--- src/rtl/bus_arbiter.sv ---
// bus_arbiter: round-robin arbiter for the shared system bus, with an abort path and a grant watchdog.
// Revision 1.0 - initial release.
`default_nettype none

module bus_arbiter #(
  parameter int MASTER_NUM = 4,
  parameter int CORE_IDX   = 0,
  parameter int TIMEOUT    = 255
) (
  input  logic                  clk,
  input  logic                  rst,
  input  logic [MASTER_NUM-1:0] req_i,
  input  logic                  done_i,
  output logic [MASTER_NUM-1:0] grant_o,
  output logic [2:0]            grant_id_o,
  output logic                  busy_o,
  output logic                  hold_flag_o,
  output logic                  timeout_o
);

  typedef enum logic [0:0] {
    IDLE = 1'b0,
    BUSY = 1'b1
  } state_t;

  state_t      state;
  logic [2:0]  last;
  logic [15:0] cnt;
  logic [2:0]  sel;
  logic        granted_req;

  // Masters above the last winner take precedence over those at or below it.
  // Descending loops leave the lowest matching index in sel.
  always_comb begin
    sel = '0;
    for (int i = MASTER_NUM - 1; i >= 0; i--) begin
      if (req_i[i] && (i <= int'(last))) sel = 3'(i);
    end
    for (int i = MASTER_NUM - 1; i >= 0; i--) begin
      if (req_i[i] && (i > int'(last))) sel = 3'(i);
    end
  end

  // grant_o is one-hot, so this is the request bit of the current owner.
  assign granted_req = |(req_i & grant_o);
  assign hold_flag_o = req_i[CORE_IDX] & ~grant_o[CORE_IDX];

  always_ff @(posedge clk) begin
    if (!rst) begin
      state      <= IDLE;
      grant_o    <= '0;
      grant_id_o <= '0;
      busy_o     <= 1'b0;
      timeout_o  <= 1'b0;
      cnt        <= '0;
      last       <= 3'(MASTER_NUM - 1);
    end else begin
      timeout_o <= 1'b0;
      case (state)
        IDLE: begin
          if (req_i != '0) begin
            grant_o    <= MASTER_NUM'(1) << sel;
            grant_id_o <= sel;
            busy_o     <= 1'b1;
            last       <= sel;
            cnt        <= '0;
            state      <= BUSY;
          end
        end
        BUSY: begin
          if (done_i || !granted_req) begin
            grant_o <= '0;
            busy_o  <= 1'b0;
            state   <= IDLE;
          end else if (cnt == 16'(TIMEOUT - 1)) begin
            grant_o   <= '0;
            busy_o    <= 1'b0;
            timeout_o <= 1'b1;
            state     <= IDLE;
          end else begin
            cnt <= cnt + 16'd1;
          end
        end
        default: begin
          grant_o <= '0;
          busy_o  <= 1'b0;
          state   <= IDLE;
        end
      endcase
    end
  end

endmodule

`default_nettype wire

--- config.mk ---
export PLATFORM = ihp-sg13g2
export DESIGN_NAME = bus_arbiter
export DESIGN_NICKNAME = d
export VERILOG_FILES = /design/src/rtl/bus_arbiter.sv
export SDC_FILE = /design/constraint.sdc
export NUM_CORES = 1
export LEC_CHECK = 0
export BUFFER_PORTS_ARGS = -buffer_cell sg13g2_buf_2
export CORE_MARGIN = 35
export CORE_UTILIZATION = 50
export DETAILED_ROUTE_END_ITERATION = 10
export GPL_ROUTABILITY_DRIVEN = 0
export GPL_TIMING_DRIVEN = 0
export PLACE_DENSITY = 0.73
export SLEW_MARGIN = 0
export SYNTH_ARGS = -nofsm -noshare
export SYNTH_HDL_FRONTEND = slang
export SYNTH_SLANG_ARGS = --single-unit
export TNS_END_PERCENT = 30
--- constraint.sdc ---
create_clock -name clk -period 1.4 [get_ports clk]
set_clock_uncertainty 0.1 [all_clocks]
set_input_delay 0.28 -clock clk [delete_from_list [all_inputs] [get_ports clk]]
set_output_delay 0.28 -clock clk [all_outputs]
set_load 0.05 [all_outputs]
==> metrics.yaml, run 1 <==
worst_setup_path:
  path_buf_inv: 2
  path_delay_family: "simple AND/OR/NAND/NOR gates"
  r2r_slack_ps: 50
  crit_cells: 7
  critPathMaxFanout: 7
  critical_path.endpoint_type: "register"
  critPathSlowestCell: "dfrbpq_2"
  r2r_cells: 7
  r2r_start: "cnt[0]"
  critical-path-max-stage-delay_ps: 210
  worstReg2RegEnd: "cnt[13]"
  crit_arrival_ps: 1310
  start_kind: "register"
  critical_path.cell_chain: "and4_1, buf_8, and4_1, buf_8, nand4_1, or3_1, a21oi_1"
  critical_path_required_ps: 1370
  critPathKind: "register to register"
sta:
  hold_viol: 0
  setup-violations-final: 0
  fmax_ghz: 0.743
  drv_slew: 0
  worst_pin_slew_ps: 338
  relSlewSlack_pct: 86.5
  rsz0062_at_grt: "yes"
  min_period_ps: 1350
  period_share_pct: 96.2
  fanout_violations: 0
  hold_slack_ps: 147
min_path:
  holdPathEnd: "last[0]"
  hold_start: "rst"
  holdPathStages: 2
  min_path_type: "input pin to register"
synthesis:
  netlist_instances: 167
  syn_area_per_cell_um2: 16.1
  yosysMostFrequentCell: "dfrbpq_1"
  netlist_area_um2: 2690
  yosys.area.top_type: "dfrbpq_1"
  ys_warn_count: 1
  synthTopCellsByArea: "dfrbpq_1, o21ai_1, a21oi_1, xor2_1, nor2_1"
  synth_top_area_share_pct: 49.3
  yosysSeqAreaShare_pct: 49.3
  synthFlopType: "dfrbpq_1"
  netlist_top_cells_count: "dfrbpq_1, o21ai_1, a21oi_1"
  yosysUniqueCellTypes: 27
  yosys_register_bits: 27
power:
  power.density_nw_per_um2: 468
  pwr-share-comb_pct: 10.4
  seq_power_share_pct: 70.8
  p_int_mw: 1.25
  irDropWorstVdd_mv: 3.16
  switching_power_uw: 275
  pwr-share-clk_pct: 18.8
  leakagePower_nw: 122
  p_sw_share_pct: 18.0
clock_tree:
  insertion_delay_ps: 190
  tritoncts: "done"
  h-tree-depth: 2
  root_buffer: "buf_4"
  numClockSinks: 27
  clock_path_buffers: 2
  cts_buffers: 5
  clk_pin_slew_ps: 50
floorplanning:
  die_x_um: 143
  die_h_um: 143
  row_count: 18
  tapcell.inserted: 0
  die_area_um2: 20500
  coreArea_um2: 4960
  ios: 17
  start_util_pct: 54.1
routing:
  drc: 0
  drt_iter0_markers: 106
  drt-pass1-iter-count: 4
  num_vias: 1331
  routed_via_density: 5.76
  wl_per_cell_um: 21.9
  finalWirelength_um: 5050
  ant_nets: 0
final_layout:
  num-fill-cells: 249
  diodes: 0
  stdcell_count: 231
  drive_gt1_share_pct: 17.3
  synthToLayoutAreaGrowth_pct: 21.7
  nets: 239
  final_util_pct: 65.8
global_route:
  antenna_found_initial: 0
  grt_pass1_vias: 1310
  overflow: 0
  grtUsageTotal_pct: 3.36
  grt_first_pass_wirelength_um: 7730
  grt_max_degree: 9
place:
  numPlacedInstances: 212
  port_buffers: 15
  place_hpwl_um: 3960
flow_run:
  cap_violations: 0
status:
  status: "complete, no violations"
[through the flow]
stage          setup WS, ps  power (mW)  instance area [um2]  setup TNS [ps]
2_1_floorplan          91.3        1.20                 2870               0
3_3_place_gp           -117        1.24                 3010           -1280
3_5_place_dp           -326        1.25                 3040           -4050
4_1_cts                9.38        1.54                 3160               0
5_1_grt               -12.7        1.59                 3270           -24.3
6_report               53.8        1.53                 3270               0
[power groups by stage]
stage | clock network (mW) | logic, mW | registers (mW)
after global routing | 0.330 | 0.175 | 1.08
after CTS | 0.300 | 0.157 | 1.08
final | 0.287 | 0.159 | 1.08
after global placement | 0 | 0.148 | 1.10
after floorplan | 0 | 0.0806 | 1.12
after detailed placement | 0 | 0.155 | 1.10
[timing repair]
item / CTS / global route
pin swaps: 1 / 8
setup buffers: 1 / 12
hold endpoints to repair: 0 / 0
endpoints found under the setup margin: 13 / 13
resized for setup: 8 / 6
hold buffers: 0 / 0
[layout by cell type (no fill, tap or decap), drive strengths merged]
cell type and n:
buf 43, tiehi 27, dfrbpq 27, o21ai 18, a21oi 18, nor2 15
inv 10, nand3 9, nand2 9, xor2 8, nand4 6, or3 6
nor2b 5, nand3b 5, and2 4, a22oi 4, nand2b 4, and4 4
a21o 3, nor4 3, or2 1, mux2 1, tielo 1
[cell families (layout without fill, tap and decap cells)]
| family | Yosys count | in the layout | synth area share, % |
|---|---|---|---|
| xor gates and xnor gates | 8 | 8 | 4.32 |
| DFF | 27 | 27 | 49.3 |
| muxes | 1 | 1 | 0.676 |
| and+or+nand+nor | 71 | 71 | 25.3 |
| other | 2 | 28 | 0.541 |
| AOI/OAI and AO/OA | 43 | 43 | 15.4 |
| buffers and inverters | 15 | 53 | 4.53 |
[layout make-up]
class | instances | area (um2) | area share [%]
Sequential cell | 27 | 1330 | 40.8
Multi-Input combinational cell | 123 | 1260 | 38.5
Timing Repair Buffer | 32 | 265 | 8.11
Tie cell | 28 | 203 | 6.22
Buffer | 6 | 81.6 | 2.50
Clock buffer | 5 | 72.6 | 2.22
Inverter | 9 | 49.0 | 1.50
Clock inverter | 1 | 5.44 | 0.167
[per-layer routing]
layer / part of all wire, % / up-vias / global-route usage [%] / wire (um)
Metal3: 43 / 34 / 5.47 / 2170
Metal5: 0 / - / 0 / 0
Metal2: 54 / 585 / 8.27 / 2720
Metal1: - / 712 / - / -
Metal4: 3.2 / 0 / 0 / 162
[sequential cells by signal, indices dropped and copies added, names as in the netlist]
register / flops
timeout_o: 1
grant_o: 4
state: 1
busy_o: 1
grant_id_o: 2
last: 2
cnt: 16
[worst reg2reg max path, stage delays in order (launching register included)]
cell,delay [ps]
dfrbpq_2,210
and4_1,180
buf_8,90
and4_1,150
buf_8,90
nand4_1,160
or3_1,170
a21oi_1,60
[how the worst max path moves through the flow]
| stage | start | endpoint | slack (ps) |
|---|---|---|---|
| 2_1_floorplan | grant_o[1] | cnt[13] | 90 |
| 3_3_place_gp | req_i[3] | cnt[1] | -120 |
| 3_5_place_dp | req_i[3] | cnt[4] | -330 |
| 4_1_cts | cnt[0] | cnt[13] | 9 |
| 5_1_grt | cnt[6] | cnt[13] | -10 |
| 6_report | cnt[0] | cnt[13] | 50 |
(Power assumes the default switching activity.)
==> run 2: changes to the inputs <==
--- a/config.mk
+++ b/config.mk
@@ -11,7 +11,7 @@
 export DETAILED_ROUTE_END_ITERATION = 10
 export GPL_ROUTABILITY_DRIVEN = 0
 export GPL_TIMING_DRIVEN = 0
-export PLACE_DENSITY = 0.73
+export PLACE_DENSITY_LB_ADDON = 0.12
 export SLEW_MARGIN = 0
 export SYNTH_ARGS = -nofsm -noshare
 export SYNTH_HDL_FRONTEND = slang
==> metrics.yaml, run 2 (synthesis results as in run 1) <==
routing:
  routed_via_density: 5.84
  wl_per_cell_um: 22.1
  drt-pass1-iter-count: 4
  metal4_length_um: 141
  wl_metal3_um: 2180
  ant_nets: 0
  num_vias: 1314
  finalWirelength_um: 4970
  drt-metal2-wl_um: 2640
  drc: 0
  drt_iter0_markers: 69
sta:
  min_period_ps: 1330
  hold_viol: 0
  worst_pin_slew_ps: 348
  period_share_pct: 95.2
  fmax_ghz: 0.750
  fin_ws_ps: 66.6
  setup-violations-final: 0
  drv_slew: 0
  relSlewSlack_pct: 86.1
  hold_slack_ps: 150
  setup_tns_ps: 0
  fanout_violations: 0
global_route:
  grt_pass1_vias: 1260
  grtUsageTotal_pct: 3.31
  grt_first_pass_wirelength_um: 7730
  overflow: 0
  antenna_found_initial: 0
  grt_max_degree: 9
floorplanning:
  die_x_um: 143
  die_area_um2: 20500
  coreArea_um2: 4960
  ios: 17
  row_count: 18
  start_util_pct: 54.1
  die_h_um: 143
  tapcell.inserted: 0
min_path:
  hold_start: "rst"
  min_path_type: "input pin to register"
place:
  port_buffers: 15
  post-place-ws_ps: -281
  place_hpwl_um: 3810
  postPlaceCellArea_um2: 3040
clock_tree:
  tritoncts: "done"
  insertion_delay_ps: 190
  clock_path_buffers: 2
  cts_buffers: 5
  root_buffer: "buf_4"
  h-tree-depth: 2
  numClockSinks: 27
  ctsHoldBuffers: 0
  clk_pin_slew_ps: 50
worst_setup_path:
  critical_path.cell_chain: "and4_1, buf_4, and4_1, buf_8, nand4_1, or3_1, a21oi_1"
  critical_path_required_ps: 1370
  critPathSlowestCell: "dfrbpq_2"
  critical_path.endpoint_type: "register"
  startpoint: "cnt[2]"
  start_kind: "register"
  critPathMaxFanout: 7
  crit_top_cell: "and4_1"
  crit_arrival_ps: 1300
  critical-path-max-stage-delay_ps: 210
  r2r_start: "cnt[2]"
  critPathKind: "register to register"
final_layout:
  largest_reg_flops: 16
  final_util_pct: 65.0
  diodes: 0
  layout_common_cells: "tiehi, buf_2, o21ai_1, dfrbpq_1, a21oi_1"
  num-fill-cells: 242
  drive_gt1_share_pct: 19.1
  final_common_cell: "tiehi"
  nets: 233
  stdcell_area_um2: 3230
  regMostFlops: "cnt"
  synthToLayoutAreaGrowth_pct: 20.1
  top_regs: "cnt (16), grant_o (4)"
power:
  pwr-share-comb_pct: 10.3
  power.density_nw_per_um2: 475
  switching_power_uw: 278
  leakagePower_nw: 126
  pwr-share-clk_pct: 19.0
  seq_power_share_pct: 70.7
  p_int_mw: 1.26
  irDropWorstVdd_mv: 2.77
  p_sw_share_pct: 18.1
flow_run:
  cap_violations: 0
status:
  status: "complete, no violations"
[run 2: cell count changes in the layout (fill, tap and decap cells not counted), sizes merged]
cell / change
buf: -6
[run 2: final cells by class]
class                   instances  area [um2]  area share [%]
flip-flops and latches         27        1340            41.5
clock buffers                   5        72.6            2.25
multi-input cells             123        1260            39.0
plain buffers                   6        72.6            2.25
repair buffers                 26         227            7.03
tie cells                      28         203            6.30
inverters                       9        49.0            1.52
clock inverters                 1        5.44           0.169
[run 2: path summary, 6_finish.rpt]
kind                                 endpoint  slack (ps)  cells after the start
worst min-delay path                  last[0]         150                      2
worst max-delay path                  cnt[13]          70                      7
worst min register to register  grant_id_o[1]         200                      2
worst max register to register        cnt[13]          70                      7
[run 2: worst max-delay path: cells and delay by family (launching register included)]
kind	cells	cell delay, ps
AND/OR/NAND/NOR	4	620
buffers and inverters	2	200
AO/OA/AOI/OAI	1	80
flip-flops	1	210
[run 2: repair_timing]
action	CTS	global route
pin swaps	1	6
endpoints found under the setup margin	14	13
resized for setup	7	11
setup buffers	1	6
[run 2: power groups by stage]
stage               combinational [mW]  clock, mW  sequential [mW]
finish                           0.158      0.291             1.08
global route                     0.174      0.327             1.08
CTS                              0.155      0.300             1.08
detailed placement               0.153          0             1.10
global placement                 0.148          0             1.10
floorplan                       0.0806          0             1.12
[run 2: metrics by stage]
stage / power [mW] / instances
after global placement: 1.24 / 208
final: 1.53 / 225
after CTS: 1.54 / 219
after detailed placement: 1.25 / 212
after floorplan: 1.20 / 193
after global routing: 1.59 / 225
[run 2: metal layers]
layer   global-route usage [%]  vias to the layer above  part of all wire [%]
Metal1                       -                      697                     -
Metal2                    8.09                      581                    53
Metal3                    5.40                       36                    44
Metal4                  0.0443                        0                   2.8
Metal5                       0                        -                     0
